===== config.mk =====
export PLATFORM = ihp-sg13g2
export DESIGN_NAME = alu_sequencer
export DESIGN_NICKNAME = d
export VERILOG_FILES = /design/src/rtl/cpu_pkg.sv /design/src/rtl/reg_file8.sv /design/src/rtl/alu_sequencer.sv
export SDC_FILE = /design/constraint.sdc
export NUM_CORES = 1
export LEC_CHECK = 0
export BUFFER_PORTS_ARGS = -buffer_cell sg13g2_buf_2
export CAP_MARGIN = 20
export CORE_ASPECT_RATIO = 1.2
export CORE_MARGIN = 18
export CORE_UTILIZATION = 45
export DETAILED_ROUTE_END_ITERATION = 10
export SETUP_SLACK_MARGIN = 0.3
export SYNTH_ARGS = -nofsm -noshare
export SYNTH_HDL_FRONTEND = slang
export SYNTH_SLANG_ARGS = --single-unit

===== constraint.sdc =====
create_clock -name clk -period 1.6 [get_ports clk]
set_clock_uncertainty 0.2 [all_clocks]
set_input_delay 0.08 -clock clk [delete_from_list [all_inputs] [get_ports clk]]
set_output_delay 0.08 -clock clk [all_outputs]
set_load 0.1 [all_outputs]

===== src/rtl/cpu_pkg.sv =====
// cpu_pkg: opcodes, ALU selects, FSM states and instruction field positions shared by the sequencer.
package cpu_pkg;
    localparam logic [3:0] OP_PASS = 4'd0, OP_NOT = 4'd1, OP_ADD = 4'd2, OP_SUB = 4'd3;
    localparam logic [3:0] OP_AND = 4'd4, OP_OR = 4'd5, OP_XOR = 4'd6, OP_SLT = 4'd7;
    localparam logic [3:0] OP_LDI = 4'd8, OP_BEQ = 4'd9;
    localparam logic [3:0] ALU_PASS = 4'h0, ALU_NOT = 4'h1, ALU_ADD = 4'h2, ALU_SUB = 4'h3;
    localparam logic [3:0] ALU_AND = 4'h4, ALU_OR = 4'h5, ALU_XOR = 4'h6, ALU_SLT = 4'h7;
    localparam int OP_MSB = 15, OP_LSB = 12, RD_MSB = 11, RD_LSB = 9;
    localparam int RS_MSB = 8, RS_LSB = 6, RT_MSB = 5, RT_LSB = 3, IMM_MSB = 5, IMM_LSB = 0;
    typedef enum logic [1:0] {ST_IDLE, ST_READ, ST_EXEC, ST_WRITE} state_t;
endpackage


===== src/rtl/reg_file8.sv =====
// reg_file8: 8-entry register file, two read ports plus a debug port, r0 fixed at zero.
module reg_file8 #(
    parameter int word_size = 32
) (
    input  logic                 clk,
    input  logic                 reset,
    input  logic [2:0]           ra1_i,
    input  logic [2:0]           ra2_i,
    input  logic [2:0]           dbg_addr_i,
    input  logic                 we_i,
    input  logic [2:0]           wa_i,
    input  logic [word_size-1:0] wd_i,
    output logic [word_size-1:0] rd1_o,
    output logic [word_size-1:0] rd2_o,
    output logic [word_size-1:0] dbg_o
);
    logic [word_size-1:0] regs_q [8];
    always_ff @(posedge clk) begin
        if (reset) begin
            for (int i = 0; i < 8; i++) regs_q[i] <= '0;
        end else if (we_i && wa_i != 3'd0) begin
            regs_q[wa_i] <= wd_i;
        end
    end
    assign rd1_o = regs_q[ra1_i];
    assign rd2_o = regs_q[ra2_i];
    assign dbg_o = regs_q[dbg_addr_i];
endmodule


===== src/rtl/alu_sequencer.sv =====
// alu_sequencer: four-state READ/EXEC/WRITE sequencer driving an external combinational ALU.
module alu_sequencer
    import cpu_pkg::*;
#(
    parameter int word_size = 32
) (
    input  logic                 clk,
    input  logic                 reset,
    input  logic [15:0]          instr,
    input  logic                 instr_valid,
    output logic                 instr_ready,
    output logic [word_size-1:0] alu_a,
    output logic [word_size-1:0] alu_b,
    output logic [3:0]           alu_sel,
    input  logic [word_size-1:0] alu_result,
    input  logic                 alu_zero,
    output logic                 done,
    output logic [word_size-1:0] result,
    output logic                 branch_taken,
    output logic                 illegal,
    input  logic [2:0]           dbg_addr,
    output logic [word_size-1:0] dbg_data
);
    state_t state_q, state_d;
    logic [15:0] instr_q, instr_d;
    logic [word_size-1:0] a_q, a_d, b_q, b_d, res_q, res_d, result_q, result_d;
    logic [word_size-1:0] rs_data, rt_data, imm_ext, wr_data;
    logic [3:0] sel_q, sel_d, op;
    logic zero_q, zero_d, done_q, done_d, bt_q, bt_d, ill_q, ill_d, wr_en, uses_alu;

    assign op       = instr_q[OP_MSB:OP_LSB];
    assign imm_ext  = {{(word_size-6){1'b0}}, instr_q[IMM_MSB:IMM_LSB]};
    assign uses_alu = op <= OP_SLT || op == OP_BEQ;
    assign wr_en    = state_q == ST_WRITE && op <= OP_LDI;
    assign wr_data  = op == OP_LDI ? imm_ext : res_q;

    reg_file8 #(.word_size(word_size)) u_rf (
        .clk(clk), .reset(reset),
        .ra1_i(instr_q[RS_MSB:RS_LSB]), .ra2_i(instr_q[RT_MSB:RT_LSB]), .dbg_addr_i(dbg_addr),
        .we_i(wr_en), .wa_i(instr_q[RD_MSB:RD_LSB]), .wd_i(wr_data),
        .rd1_o(rs_data), .rd2_o(rt_data), .dbg_o(dbg_data)
    );

    always_ff @(posedge clk) begin
        if (reset) begin
            state_q  <= ST_IDLE;
            instr_q  <= '0;
            a_q      <= '0;
            b_q      <= '0;
            sel_q    <= '0;
            res_q    <= '0;
            zero_q   <= 1'b0;
            done_q   <= 1'b0;
            result_q <= '0;
            bt_q     <= 1'b0;
            ill_q    <= 1'b0;
        end else begin
            state_q  <= state_d;
            instr_q  <= instr_d;
            a_q      <= a_d;
            b_q      <= b_d;
            sel_q    <= sel_d;
            res_q    <= res_d;
            zero_q   <= zero_d;
            done_q   <= done_d;
            result_q <= result_d;
            bt_q     <= bt_d;
            ill_q    <= ill_d;
        end
    end

    always_comb begin
        state_d  = state_q;
        instr_d  = instr_q;
        a_d      = a_q;
        b_d      = b_q;
        sel_d    = sel_q;
        res_d    = res_q;
        zero_d   = zero_q;
        done_d   = 1'b0;
        result_d = result_q;
        bt_d     = bt_q;
        ill_d    = ill_q;
        case (state_q)
            ST_IDLE: begin
                state_d = instr_valid ? ST_READ : ST_IDLE;
                instr_d = instr_valid ? instr : instr_q;
            end
            ST_READ: begin
                // LDI and reserved opcodes leave the ALU inputs untouched
                a_d     = uses_alu ? rs_data : a_q;
                b_d     = uses_alu ? rt_data : b_q;
                sel_d   = uses_alu ? (op == OP_BEQ ? ALU_SUB : op) : sel_q;
                state_d = ST_EXEC;
            end
            ST_EXEC: begin
                res_d   = alu_result;
                zero_d  = alu_zero;
                state_d = ST_WRITE;
            end
            default: begin
                done_d   = 1'b1;
                result_d = op > OP_BEQ ? '0 : wr_data;
                bt_d     = op == OP_BEQ && zero_q;
                ill_d    = op > OP_BEQ;
                state_d  = ST_IDLE;
            end
        endcase
    end

    assign instr_ready  = state_q == ST_IDLE;
    assign alu_a        = a_q;
    assign alu_b        = b_q;
    assign alu_sel      = sel_q;
    assign done         = done_q;
    assign result       = result_q;
    assign branch_taken = bt_q;
    assign illegal      = ill_q;
endmodule

### Yosys cells after proc, flatten, opt, wreduce, memory -nomap -nowiden

Memories as Yosys holds them, arrays and structs flattened. A register that Yosys moved wholly into a read port is not among the register bits.
Index checks and enable logic that the tools add are counted.

| storage, ports and cells | value |
|---|---|
| memories | 1 |
| bits in writable memories | 256 |
| register bits | 90 |
| logic and storage cells | 42 |

Memory list:

| name | words | width | read ports | clocked after memory_dff | write ports | RTL line | RTL |
|---|---|---|---|---|---|---|---|
| u_rf.regs_q | 8 | 32 | 3 | 2 | 8 | reg_file8.sv:17 | `logic [word_size-1:0] regs_q [8];` |

| operators by class | value |
|---|---|
| mux-type cells | 14 |
| order comparisons | 3 |
| reduce and logical (&&, ||, !) cells | 10 |
| eq/ne operators | 5 |

Operators with widths:

| kind | number |
|---|---|
| $mux 32 | 3 |
| $reduce_or 32->1 | 1 |
| $eq 4x4->1 const B | 2 |
| $mux 1 | 8 |
| $pmux 2 s3 | 1 |
| $eq 2x2->1 const B | 2 |
| $gt 4x4->1 const B | 1 |
| $le 4x3->1 const B | 1 |
| $le 4x4->1 const B | 1 |
| $mux 4 | 1 |
| $reduce_and 2->1 | 2 |
| $logic_and 1x1->1 | 3 |
| $mux 3 | 1 |
| $reduce_bool 3->1 | 1 |
| $reduce_or 3->1 | 1 |
| $eq 2x1->1 const B | 1 |
| $logic_not 2->1 | 1 |
| $logic_or 1x1->1 | 1 |

### Logic depth before layout (Yosys ltp)

Gate-level depths: netlist of run 1.

| logic depth | value |
|---|---|
| word-level depth | 8 |
| depth in mapped cells | 8 |
| depth with buffers taken out | 4 |

### Cells and area by module

A second synthesis of run 1 with hierarchy kept.

| second synthesis, totals | value |
|---|---|
| cell total of the unflattened synthesis | 2281 |
| area, all modules | 40726.0 um^2 |

Modules (own cells, without submodules):

| module | cells each | sequential area each (um^2) | instances | area each (um^2) |
|---|---|---|---|---|
| reg_file8 | 1566 | 10973.5 | 1 | 27490.0 |
| alu_sequencer | 715 | 7544.3 | 1 | 13236.0 |

### Worst setup path before layout of run 1

OpenSTA, ideal clock, no wires.

| timing | value |
|---|---|
| path kind | register to register |
| from | register state_q[1] |
| to | register instr_q[10] |
| path buffers | 3 |
| setup slack | -0.207 ns |
| data arrival time | 1.480 ns |
| stages on the path, launching flop included | 8 |
| path through | dfrbpq_1 buf_8 nor2_1 and2_1 buf_2 buf_2 nand2_1 a21oi_1 |

| between the ends | value |
|---|---|
| word-level cells in the longest chain between the ends | 2 |

RTL lines:

| element | RTL line | RTL |
|---|---|---|
| start: declaration | alu_sequencer.sv:24 | `state_t state_q, state_d;` |
| start signal: assignment | alu_sequencer.sv:58 | `state_q <= state_d;` |
| $logic_not 2->1 | - |  |
| named net instr_ready | alu_sequencer.sv:11 | `output logic instr_ready,` |
| $reduce_and 2->1 (no source line) | - |  |
| end signal: assignment | alu_sequencer.sv:59 | `instr_q <= instr_d;` |
| end: declaration | alu_sequencer.sv:25 | `logic [15:0] instr_q, instr_d;` |

The timed path passes the listed nets, and every way through them passes these cells.
A chain may end at the register's enable or synchronous reset.

### Worst setup path after layout of run 1

| timing | value |
|---|---|
| from | register state_q[1] |
| to | register done_q, in the netlist done |

| between the ends | value |
|---|---|
| word-level cells in the longest chain between the ends | 3 |
| elaborated cells on any way between the ends | 5 |
| those cells by class | 2 x eq/ne; 1 x mux; 2 x reduce/logical |

RTL lines:

| element | RTL line | RTL |
|---|---|---|
| $eq 2x2->1, or another cell as far along | alu_sequencer.sv:84 | `case (state_q)` |
| $reduce_or 3->1 (no source line) (*) | - |  |
| $mux 1 (*) | alu_sequencer.sv:84 |  |
| end signal: assignment | alu_sequencer.sv:65 | `done_q <= done_d;` |
| end: declaration | alu_sequencer.sv:29 | `logic zero_q, zero_d, done_q, done_d, bt_q, bt_d, ill_q, ill_d, wr_en, uses_alu;` |

Mark *: on every way between the ends. The rest lies on a longest branch, timed or not.

==> impl_summary.md, run 1 <==
Route
Summed over all layers, the routed wires come to 98.4 mm. The via count is 17826. For this run, design rule violations remaining after detail routing come to 0. The per-cell routed wire length is 32.8 um. The Metal2 wire length is 50.8 mm.

The detailed-route vias per instance is 5.95. The first routing iteration left 878 violations. In this run the remaining antenna-violating nets after routing total 0. The first detailed-routing pass ran for 5 iterations. The length of routed Metal3 wiring is 44.7 mm.

Summed over all nets, wire length on Metal4 after detailed routing comes to 2.78 mm.

Critical path
The cell at the slowest stage of the critical path is sg13g2_dfrbpq_2. The largest stage delay on the critical path is 0.19 ns. The launch point of the critical path is state_q[1]. The kind of launch point of the worst setup path is a flip-flop. The library cell appearing most often on the critical path is sg13g2_buf_1.

The worst register-to-register path begins at state_q[1]. The most critical setup path has its endpoint at done. Data arrives at the worst endpoint at 1.62 ns.

The register-to-register setup slack is -0.05 ns. Walking the worst path, the cells encountered are nand3b_1, buf_1, buf_1, buf_1, buf_1, buf_1, buf_1, buf_1, buf_1, buf_2, buf_2, buf_2, buf_2, buf_2, inv_2. The worst setup path is captured at a flip-flop. The endpoint identified for the worst register-to-register timing path is done. The required time of the critical path is 1.57 ns. Measured in cells, the most critical reg-to-reg path has a length of 15. The critical path is of the flip-flop to flip-flop type.

In this run the worst path has a maximum fanout of 3.

Power and ir drop
Summed over all cells, the static leakage comes to 2.68 uW. In this run the power density over the cells is 424 nW/um^2. The total chip power is 24000 uW. IR analysis of the VDD net gives a maximum drop of 8.38 mV.

Layout
Counting the fill cells in the layout gives 4221. The cell area after layout is 56600 um^2. The antenna diode count is 0.

The share of layout cells above drive strength 1 is 26.2%. At the end of the flow, the number of nets in the layout was 3054. The signed area change from the synthesized netlist to the final layout is 37.4%.

Measured on the finished design, the core utilization comes to 62.4%.

Timing
The total count of max-transition violations in the final report is 0. Adding up every negative setup slack in the final design gives -0.0471 ns. The total count of hold-check failures in the final report came to 0. The period utilization is 103%. Static timing analysis puts the maximum clock frequency at 607 MHz. The number of max-fanout violations in the final report came to 0.

Setup repair after global routing could not meet its margin everywhere. Measured against its own limit, the worst slew margin works out to 88.9%. The post-route minimum period is 1.65 ns. Setup violations remaining at the end of the flow were counted as 1. At the pin with the least slew margin, the transition time is 0.280 ns. The post-layout worst setup margin is -0.0471 ns.

CTS
The number of clock buffers inserted by TritonCTS is 57. The number of clock sinks seen by CTS is 378. The maximum clock insertion buffer count is 3. The H-tree generated during clock tree synthesis spans 3 levels. CTS placed an instance of sg13g2_buf_16 at the clock tree root. The TritonCTS clock tree is built. For the worst-skew pair, the clock arrives at the later sink with an insertion delay of 0.28 ns. Clock-pin slew was measured on the worst setup and hold paths at 0.03 ns.

Yosys
Among all flip-flop cells after synthesis, the most frequent one is sg13g2_dfrbpq_1. The mapped netlist covers 41200 um^2. The most area-hungry cell type in the Yosys netlist is sg13g2_dfrbpq_1.

Synthesis produced 2030 cells. For this run, the number of Yosys warnings is 1. By area the synthesized netlist is led by sg13g2_dfrbpq_1 (45%), sg13g2_mux2_1 (20%), sg13g2_mux4_1 (8.9%). By count the netlist is led by sg13g2_mux2_1 (454), sg13g2_dfrbpq_1 (378), sg13g2_nor2b_1 (229). The most common cell in the synthesized netlist is sg13g2_mux2_1. The part of the Yosys area used for sequential elements is 44.9%.

The average instance area after synthesis is 20.3 um^2. In this run, distinct cell masters in the synthesized netlist total 28. The fraction of post-synthesis cell area in the top cell type by area is 44.9%. The total of flip-flops plus latches after synthesis is 378.

GRT
The initial antenna violation count is 0. Global routing finished with a remaining overflow of 0. The wire length of the first global-routing pass is 142 mm. The pin count of the biggest net entering global routing is 9. Global routing consumed, on the Metal3 layer, 17.6% of the routing resources.

The via count of the first global-routing pass is 18475. In the global route stage, Metal2 resource usage came out at 25.4%. Global routing used 10.6% of the available tracks. The Metal4 track demand over resource is 0.150%. The most crowded layer after global routing is Metal2.

Floorplan
The die height is 368 um. The total area inside the core boundary comes to 90800 um^2. The die footprint is 115000 um^2. The row count is 87.

Measured along the x axis, the die boundary spans 312 um. The initial cell density of the core is 45.4%. For this floorplan the total number of well-tap instances is 0. The count of pins on the block boundary is 191.

Run status
The final reports fail on setup timing. The run finished, with violations left.

Placed design
Routability-driven placement finished with a final weighted congestion of 0.525. In this run the tool buffered the top-level ports with 190 buffer cells. The standard cell area after detailed placement is 47500 um^2. The wire-length estimate of the detail-placed layout is 71.3 mm.

Run
Across the run, the number of max-cap violations was 0.

Min path
The min-delay analysis places its worst path in the category flip-flop to flip-flop.
==> layer usage <==
| metal | vias to the layer above | share of wire [%] |
|---|---|---|
| Metal2 | 8295 | 52 |
| Metal5 | - | 0.022 |
| Metal4 | 2 | 2.8 |
| Metal1 | 9120 | - |
| Metal3 | 409 | 45 |
==> what timing repair did <==
item / CTS / global route
setup endpoints to repair: 391 / 395
hold endpoints to repair: 49 / 0
resized for setup: 363 / 244
pin swaps: 86 / 133
gates cloned: 0 / 0
hold buffers: 51 / 0
setup buffers: 146 / 64
==> flip-flops by register name, summed over array words and instances, names as in the netlist <==
name	count
res_q	32
branch_taken	1
result	32
alu_sel	4
alu_b	32
state_q	2
instr_q	16
zero_q	1
u_rf.regs_q	224
illegal	1
done	1
alu_a	32
==> critical path: cells and delay by family (launching register included) <==
| family | cells | cell delay (ns) |
|---|---|---|
| simple gates | 1 | 0.15 |
| flops | 1 | 0.19 |
| buf+inv | 14 | 1.01 |
==> stage by stage <==
stage	hold WS [ns]	cells	worst slack [ns]
floorplan	-0.0188	2407	0.161
detailed placement	0.0550	2679	0.0211
global placement	0.0562	2679	0.0837
CTS	0.0342	2934	0.148
finish	0.0916	2998	-0.0471
global route	0.0857	2998	-0.0840
==> final cells by class <==
cell class                      instances  area, um^2  area share [%]
Multi-Input combinational cell       1382       19900            35.2
Tie cell                              378        2740            4.84
Inverter                               36         205           0.362
Sequential cell                       378       18800            33.2
Clock buffer                           58        2630            4.65
Timing Repair Buffer                  766       12300            21.8
==> kinds of logic (layout without fill, tap and decap cells) <==
kind of cell | after synthesis | after routing | share of synthesized area [%]
flip-flops | 378 | 378 | 44.9
multiplexers | 550 | 550 | 28.9
AND/OR/NAND/NOR | 544 | 544 | 11.6
buffers and inverters | 269 | 860 | 7.51
AO/OA/AOI/OAI | 288 | 288 | 7.06
other | 1 | 378 | 0.0176
==> how the worst min path moves through the flow <==
stage,cells past startpoint,slack (ns),start,endpoint
2_1_floorplan,2,-0.02,instr[0],instr_q[0]
3_3_place_gp,3,0.06,instr[2],instr_q[2]
3_5_place_dp,3,0.05,alu_result[2],res_q[2]
4_1_cts,5,0.03,reset,alu_b[14]
5_1_grt,5,0.09,reset,alu_b[15]
6_report,2,0.09,alu_sel[3],alu_sel[3]
==> cells in the final DEF, fill, tap and decap left out <==
cell / netlist / layout
sg13g2_a21o_1: 34 / 33
sg13g2_a21o_2: 0 / 1
sg13g2_a21oi_1: 152 / 120
sg13g2_a21oi_2: 1 / 33
sg13g2_a221oi_1: 31 / 31
sg13g2_a22oi_1: 1 / 1
sg13g2_and2_1: 123 / 99
sg13g2_and2_2: 0 / 24
sg13g2_buf_1: 103 / 246
sg13g2_buf_16: 21 / 162
sg13g2_buf_2: 87 / 228
sg13g2_buf_4: 12 / 34
sg13g2_buf_8: 10 / 103
sg13g2_dfrbpq_1: 378 / 217
sg13g2_dfrbpq_2: 0 / 161
sg13g2_dlygate4sd3_1: 0 / 51
sg13g2_inv_1: 36 / 31
sg13g2_inv_2: 0 / 5
sg13g2_mux2_1: 454 / 448
sg13g2_mux2_2: 0 / 6
sg13g2_mux4_1: 96 / 96
sg13g2_nand2_1: 105 / 88
sg13g2_nand2_2: 0 / 17
sg13g2_nand2b_1: 3 / 2
sg13g2_nand2b_2: 0 / 1
sg13g2_nand3_1: 68 / 68
sg13g2_nand3b_1: 2 / 2
sg13g2_nand4_1: 3 / 3
sg13g2_nor2_2: 1 / 2
sg13g2_nor2b_1: 229 / 226
sg13g2_nor2b_2: 0 / 3
sg13g2_nor3_1: 2 / 2
sg13g2_nor3_2: 6 / 6
sg13g2_o21ai_1: 69 / 69
sg13g2_or2_1: 1 / 1
sg13g2_tiehi: 1 / 378
==> report_power, final <==
part | total (uW) | switching (uW) | internal [uW]
clock network | 8140 | 2860 | 5270
logic | 2900 | 1350 | 1550
registers | 13000 | 44.1 | 13000
total | 24000 | 4260 | 19800
No activity file was read; power rests on OpenSTA's default activity.
==> inputs of run 2 (changes only) <==
--- a/config.mk
+++ b/config.mk
@@ -5,12 +5,14 @@
 export SDC_FILE = /design/constraint.sdc
 export NUM_CORES = 1
 export LEC_CHECK = 0
+export ABC_CLOCK_PERIOD_IN_PS = 1980
 export BUFFER_PORTS_ARGS = -buffer_cell sg13g2_buf_2
 export CAP_MARGIN = 20
 export CORE_ASPECT_RATIO = 1.2
 export CORE_MARGIN = 18
 export CORE_UTILIZATION = 45
 export DETAILED_ROUTE_END_ITERATION = 10
+export MAX_ROUTING_LAYER = Metal4
 export SETUP_SLACK_MARGIN = 0.3
 export SYNTH_ARGS = -nofsm -noshare
 export SYNTH_HDL_FRONTEND = slang
==> constraint.sdc (replaced) <==
create_clock -name clk -period 1.98 [get_ports clk]
set_clock_uncertainty 0.2 [all_clocks]
set_input_delay 0.099 -clock clk [delete_from_list [all_inputs] [get_ports clk]]
set_output_delay 0.099 -clock clk [all_outputs]
set_load 0.1 [all_outputs]
==> run 2 against run 1 <==
  * The run now ends clean
  * Flip-flop and latch count stayed put
  * Wire length is 6.0% lower
  * Die area stayed put
  * Highest routed layer is now Metal4
  * Via count shrank 6.4%
==> impl_summary.md, run 2 (same netlist as run 1, synthesis figures left out) <==
Run status
The flow ran to the end, and the final reports show no timing, DRC or antenna violations.

Timing
The post-layout worst setup margin is 0.342 ns (+0.389 ns). The total count of max-transition violations in the final report is 0 (unchanged). The remaining max-slew budget at the tightest pin is 82.4% (-6.5 points).

The post-route minimum period was 1.64 ns (-0.00905 ns). The number of setup violations in the final report came to 0 (-1). The maximum clock frequency is 610 MHz (+0.55%). The period utilization is 82.7% (-20 points). The total count of hold-check failures in the final report is 0 (unchanged). The setup TNS came to 0 ns (+0.0471 ns). The slew of the pin with the lowest slew margin was 0.442 ns (+0.163 ns). The number of max-fanout violations in the final report came to 0 (unchanged).

Setup repair after global routing could not meet its margin everywhere.

Floorplan
The row count is 87 (unchanged). The initial cell density of the core was 45.4% (unchanged). The chip width is 312 um (unchanged). The area of the placeable core is 90800 um^2 (unchanged). The die footprint was 115000 um^2 (unchanged). The number of tap cells added at floorplan is 0 (unchanged).

The count of pins on the block boundary is 191 (unchanged). The die height is 368 um (unchanged).

GRT
The pin count of the biggest net entering global routing came to 9 (unchanged). The overall overflow remaining after global route is 0 (unchanged). The wire length of the first global-routing pass was 137 mm (-3.3%). The initial antenna violation count is 0 (unchanged). The overall fraction of global-route tracks in use was 14.2% (+3.6 points). The via count of the first global-routing pass came to 17903 (-3.1%).

Route
The number of iterations in the first detailed-routing pass was 5 (unchanged). The number of antenna-violating nets in the routed design is 0 (unchanged). The iteration-0 DRC count of the detailed router was 855 (-2.6%). The via count is 16688 (-6.4%). The total DRC errors in the routed layout is 0 (unchanged). The per-cell routed wire length was 33.2 um (+1.2%). The length of routed Metal3 wiring is 43.6 mm (-2.7%). The Metal2 wire length is 47.0 mm (-7.6%).

The Metal4 routed wirelength came to 1.95 mm (-30%). The detailed-route vias per instance is 5.99 (+0.78%). The wire length reported by the detailed router is 92.5 mm (-6.0%).

Layout
The register name with the most flops is u_rf.regs_q. Leaving out fill and tap cells, the most frequent cells in the layout are sg13g2_mux2_1 (454), sg13g2_tiehi (378), sg13g2_dfrbpq_1 (377). The flip-flop count of the largest register, all copies and words added was 224 (unchanged).

The area growth from synthesis to layout is 22.4%. The share of layout cells above drive strength 1 is 13.4% (-13 points). The commonest non-fill, non-tap cell in the layout is sg13g2_mux2_1. The antenna diode count is 0 (unchanged). The number of cells in the finished layout apart from fillers is 2785 (-7.1%). The number of inserted filler cells in the final layout is 4708 (+12%). The final net count is 2841 (-7.0%).

Critical path
The required time of the critical path is 1.95 ns (+0.38 ns). The peak fanout along the critical path is 8 (+5). The kind of launch point of the worst setup path is a flip-flop.

The type of the worst setup path is flip-flop to flip-flop. The arrival time of the worst setup path is 1.60 ns (-0.02 ns). The category of the worst setup path capture point is a flip-flop.

CTS
TritonCTS built the clock tree. The number of clock buffers inserted by TritonCTS is 57 (unchanged). The maximum clock insertion buffer count is 3 (unchanged). The root buffer cell is sg13g2_buf_16.

The clock latency at the later pin of the worst-skew pair is 0.29 ns (about the same). The number of clock sinks seen by CTS was 378 (unchanged). The maximum level of the CTS H-tree is 3 (unchanged). The clock transition time at the flip-flop clock pins of the worst setup and hold paths is 0.03 ns (about the same).

Placed design
The cell count after placement came to 2661 (-0.67%). The routability-driven placement congestion ratio was 0.660 (+26%). The count of buffers inserted at the top-level ports is 190 (unchanged).

The setup slack after placement is 0.256 ns (+0.235 ns). The HPWL after detailed placement was 71.5 mm (+0.32%).

Power and ir drop
The power density normalized to cell area was 374 nW/um^2 (-12%). The largest vdd supply drop is 7.55 mV (-9.9%). The leakage power is 2.87 uW (+7.2%). The total chip power is 18900 uW (-22%).

Run
The max-cap check violation count was 0 (unchanged).

Min path
In this run the worst hold path is classified as primary input to flip-flop.
## run 2: final cells by class
type,count,area [um^2],share of cell area [%]
clock buffers,58,2630,5.22
inverters,36,196,0.388
multi-input cells,1382,19700,39.1
flip-flops and latches,378,18500,36.7
tie cells,378,2740,5.44
repair buffers,553,6620,13.1
## run 2: final timing paths
| kind | startpoint | endpoint | slack [ns] | cells past startpoint |
|---|---|---|---|---|
| setup / recovery | state_q[0] | instr_q[10] | 0.34 | 7 |
| setup reg to reg | state_q[0] | instr_q[10] | 0.34 | 7 |
| hold reg to reg | alu_sel[3] | alu_sel[3] | 0.08 | 2 |
| hold / removal | reset | u_rf.regs_q[6][25] | 0.07 | 5 |
## run 2: per-layer routing
metal	up-vias	track usage, %	share of wire (%)
Metal1	8691	-	-
Metal2	7747	24.0	51
Metal3	250	17.5	47
Metal4	0	0.209	2.1
Metal5	-	-	0
## run 2: worst max-delay path, cell delays in order, from the launching register on
cell	delay, ns
sg13g2_dfrbpq_1	0.17
sg13g2_buf_1	0.15
sg13g2_nor2_2	0.14
sg13g2_and2_1	0.18
sg13g2_buf_2	0.13
sg13g2_nand2_1	0.08
sg13g2_a21oi_1	0.07
sg13g2_dlygate4sd3_1	0.39
## run 2: repair_timing
item | in CTS | in global routing
setup buffers | 0 | 3
endpoints found under the hold margin | 53 | 1
hold buffers | 62 | 1
pin swaps | 1 | 2
setup endpoints to repair | 2 | 78
gates resized for setup | 0 | 14
## run 2: power by group
part           internal (uW)  switching (uW)
Combinational            832             975
Clock                   4260            2300
Sequential             10500            49.4
Total                  15500            3320
## run 2: metrics by stage
stage | cell area [um^2] | util, % | hold slack, ns
after floorplan | 44100 | - | 0.00245
after global placement | 46700 | 51.5 | 0.0712
after detailed placement | 46700 | 51.5 | 0.0728
after CTS | 50400 | 55.5 | 0.0158
after global routing | 50400 | 55.6 | 0.0411
final | 50400 | 55.6 | 0.0727
==> inputs of run 3 (changes only) <==
--- a/config.mk
+++ b/config.mk
@@ -5,7 +5,7 @@
 export SDC_FILE = /design/constraint.sdc
 export NUM_CORES = 1
 export LEC_CHECK = 0
-export ABC_CLOCK_PERIOD_IN_PS = 1980
+export ABC_CLOCK_PERIOD_IN_PS = 1600
 export BUFFER_PORTS_ARGS = -buffer_cell sg13g2_buf_2
 export CAP_MARGIN = 20
 export CORE_ASPECT_RATIO = 1.2
==> constraint.sdc (replaced) <==
create_clock -name clk -period 1.6 [get_ports clk]
set_clock_uncertainty 0.2 [all_clocks]
set_input_delay 0.08 -clock clk [delete_from_list [all_inputs] [get_ports clk]]
set_output_delay 0.08 -clock clk [all_outputs]
set_load 0.1 [all_outputs]
==> run 3 against run 2 <==
  * The run now ends with setup timing unresolved
  * Non-clock buffer count grew 203
  * Combinational power increased by 60%
  * Sequential share of layout area is 3.5 points lower
  * Critical path type unchanged
  * Largest power group unchanged
==> impl_summary.md, run 3 (same netlist as run 1, synthesis figures left out) <==
Timing
The maximum clock frequency is 617 MHz (+1.0%). The hold slack came to 0.0900 ns (+0.0173 ns). The total count of max-transition violations in the final report is 0 (unchanged). The remaining max-slew budget at the tightest pin was 88.6% (+6.3 points).

The total count of hold-check failures in the final report came to 0 (unchanged). The post-route minimum period came to 1.62 ns (-0.0168 ns). The number of setup violations in the final report is 1 (+1). The period utilization is 101% (+19 points). Setup repair after global routing could not meet its margin everywhere. The number of max-fanout violations in the final report was 0 (unchanged). The post-layout worst setup margin came to -0.0213 ns (-0.363 ns). The setup TNS came to -0.0213 ns (-0.0213 ns).

The slew of the pin with the lowest slew margin came to 0.285 ns (-0.157 ns).

Route
The number of antenna-violating nets in the routed design is 0 (unchanged). The per-cell routed wire length was 32.7 um (-1.5%). The total DRC errors in the routed layout is 0 (unchanged). The via count was 17864 (+7.0%).

The number of iterations in the first detailed-routing pass is 4 (-1). The detailed-route vias per instance was 5.98 (-0.23%). The iteration-0 DRC count of the detailed router was 835 (-2.3%). The wire length reported by the detailed router was 97.8 mm (+5.7%).

Layout
The cell area after layout is 56600 um^2 (+12%). Leaving out fill and tap cells, the most frequent cell in the layout is sg13g2_mux2_1. The flip-flop count of the largest register, all copies and words added was 224 (unchanged). The antenna diode count is 0 (unchanged). The final net count is 3044 (+7.1%). The area growth from synthesis to layout is 37.3%. The top cell types in the final layout, fill and taps aside, are sg13g2_mux2_1 (448), sg13g2_tiehi (378), sg13g2_buf_1 (239). The share of layout cells above drive strength 1 came to 26.2% (+13 points).

The register name with the most flops is u_rf.regs_q.

Floorplan
The chip width is 312 um (unchanged). The die footprint is 115000 um^2 (unchanged). The area of the placeable core is 90800 um^2 (unchanged). The number of tap cells added at floorplan is 0 (unchanged).

The initial cell density of the core is 45.4% (unchanged). The count of pins on the block boundary is 191 (unchanged). The row count is 87 (unchanged). The die height was 368 um (unchanged).

CTS
The number of clock buffers inserted by TritonCTS came to 57 (unchanged). The clock latency at the later pin of the worst-skew pair is 0.29 ns (about the same). The number of clock sinks seen by CTS was 378 (unchanged). The maximum clock insertion buffer count is 3 (unchanged). The clock transition time at the flip-flop clock pins of the worst setup and hold paths is 0.03 ns (about the same). The root buffer cell is sg13g2_buf_16. TritonCTS built the clock tree.

The maximum level of the CTS H-tree was 3 (unchanged).

Critical path
The category of the worst setup path capture point is a flip-flop. The type of the worst setup path is flip-flop to flip-flop. The worst setup path is launched from a flip-flop. The arrival time of the worst setup path is 1.60 ns (about the same). The register-to-register setup slack is -0.02 ns (-0.36 ns). The startpoint of the lowest-slack register-to-register path is state_q[0]. The depth of the most critical reg-to-reg path was 15 (+8). The destination of the worst register-to-register timing path is done. The required time of the critical path is 1.57 ns (-0.38 ns). The peak fanout along the critical path came to 3 (-5).

GRT
The pin count of the biggest net entering global routing is 9 (unchanged). The overall fraction of global-route tracks in use is 14.7% (+0.47 points). The wire length of the first global-routing pass is 142 mm (+3.8%). The via count of the first global-routing pass is 18594 (+3.9%).

The initial antenna violation count came to 0 (unchanged). The overall overflow remaining after global route is 0 (unchanged).

Power and ir drop
The leakage power is 2.68 uW (-6.7%). The power density normalized to cell area is 425 nW/um^2 (+14%). The largest vdd supply drop is 8.31 mV (+10%).

Placed design
The count of buffers inserted at the top-level ports is 190 (unchanged). The standard cell area after detailed placement is 47500 um^2 (+1.7%). The routability-driven placement congestion ratio came to 0.655 (-0.74%). The HPWL after detailed placement is 71.3 mm (-0.31%).

Run status
The run finished, with violations left. The final reports fail on setup timing.

Min path
In this run the most critical hold path is launched from alu_sel[3]. The path class of the tightest hold or removal check is flip-flop to flip-flop. The endpoint with the worst hold slack is alu_sel[3]. The hold path depth is 2 (-3).

Run
The max-cap check violation count is 0 (unchanged).
## run 3: cell count changes in the layout (fill, tap and decap cells not counted), moves of 22 or more
| cell | previous run | this run |
|---|---|---|
| sg13g2_buf_16 | 90 | 167 |
| sg13g2_dfrbpq_2 | 1 | 162 |
| sg13g2_and2_1 | 123 | 99 |
| sg13g2_and2_2 | 0 | 24 |
| sg13g2_buf_1 | 209 | 239 |
| sg13g2_buf_4 | 14 | 36 |
| sg13g2_buf_8 | 20 | 94 |
| sg13g2_dfrbpq_1 | 377 | 216 |
## run 3: critical path, stage by stage (launching register included)
cell             delay (ns)
sg13g2_dfrbpq_2        0.18
sg13g2_nand3b_1        0.15
sg13g2_buf_1           0.11
sg13g2_buf_1           0.06
sg13g2_buf_1           0.06
sg13g2_buf_1           0.07
sg13g2_buf_1           0.08
sg13g2_buf_1           0.07
sg13g2_buf_1           0.07
sg13g2_buf_1           0.07
sg13g2_buf_2           0.07
sg13g2_buf_2           0.08
sg13g2_buf_2           0.07
sg13g2_buf_2           0.07
sg13g2_buf_2           0.08
sg13g2_inv_2           0.02
## run 3: how the worst max path moves through the flow
stage | start | endpoint | slack (ns) | cells past startpoint
floorplan | dbg_addr[0] | dbg_data[31] | 0.16 | 5
detailed placement | state_q[1] | u_rf.regs_q[2][12] | 0.02 | 6
finish | state_q[0] | done | -0.02 | 15
global placement | reset | u_rf.regs_q[5][9] | 0.08 | 8
CTS | state_q[1] | u_rf.regs_q[3][4] | 0.15 | 7
global route | state_q[0] | done | -0.07 | 15
## run 3: area by class of cell
type	count	area, um^2
Fill cell	4238	34100
Tie cell	378	2740
Multi-Input combinational cell	1382	19900
Timing Repair Buffer	756	12300
Inverter	36	205
Clock buffer	58	2630
Sequential cell	378	18800
## run 3: through the flow
step	power (uW)	std cells	setup WS (ns)	utilization (%)
after CTS	23700	2934	0.148	59.6
after detailed placement	15300	2679	0.0211	52.3
after global placement	15300	2679	0.0837	52.3
after floorplan	14600	2407	0.161	-
after global routing	24600	2988	-0.0682	62.4
final	24000	2988	-0.0213	62.4
## run 3: metal layers
| layer | wire length [um] | GRT usage, % | share of wire (%) | vias to the layer above |
|---|---|---|---|---|
| Metal2 | 51000 | 25.4 | 52 | 8418 |
| Metal3 | 44600 | 17.7 | 46 | 347 |
| Metal4 | 2180 | 0.139 | 2.2 | 0 |
| Metal1 | - | - | - | 9099 |
| Metal5 | 0 | - | 0 | - |
## run 3: where the power goes
group	switching (uW)	internal [uW]
Combinational	1350	1550
Clock	2880	5270
Sequential	44.4	13000
Total	4270	19800
## run 3: timing repair
item	in CTS	in global routing
setup buffers	146	54
setup endpoints to repair	391	395
endpoints found under the hold margin	49	0
pin swaps	86	138
hold buffers	51	0
gates resized for setup	363	246
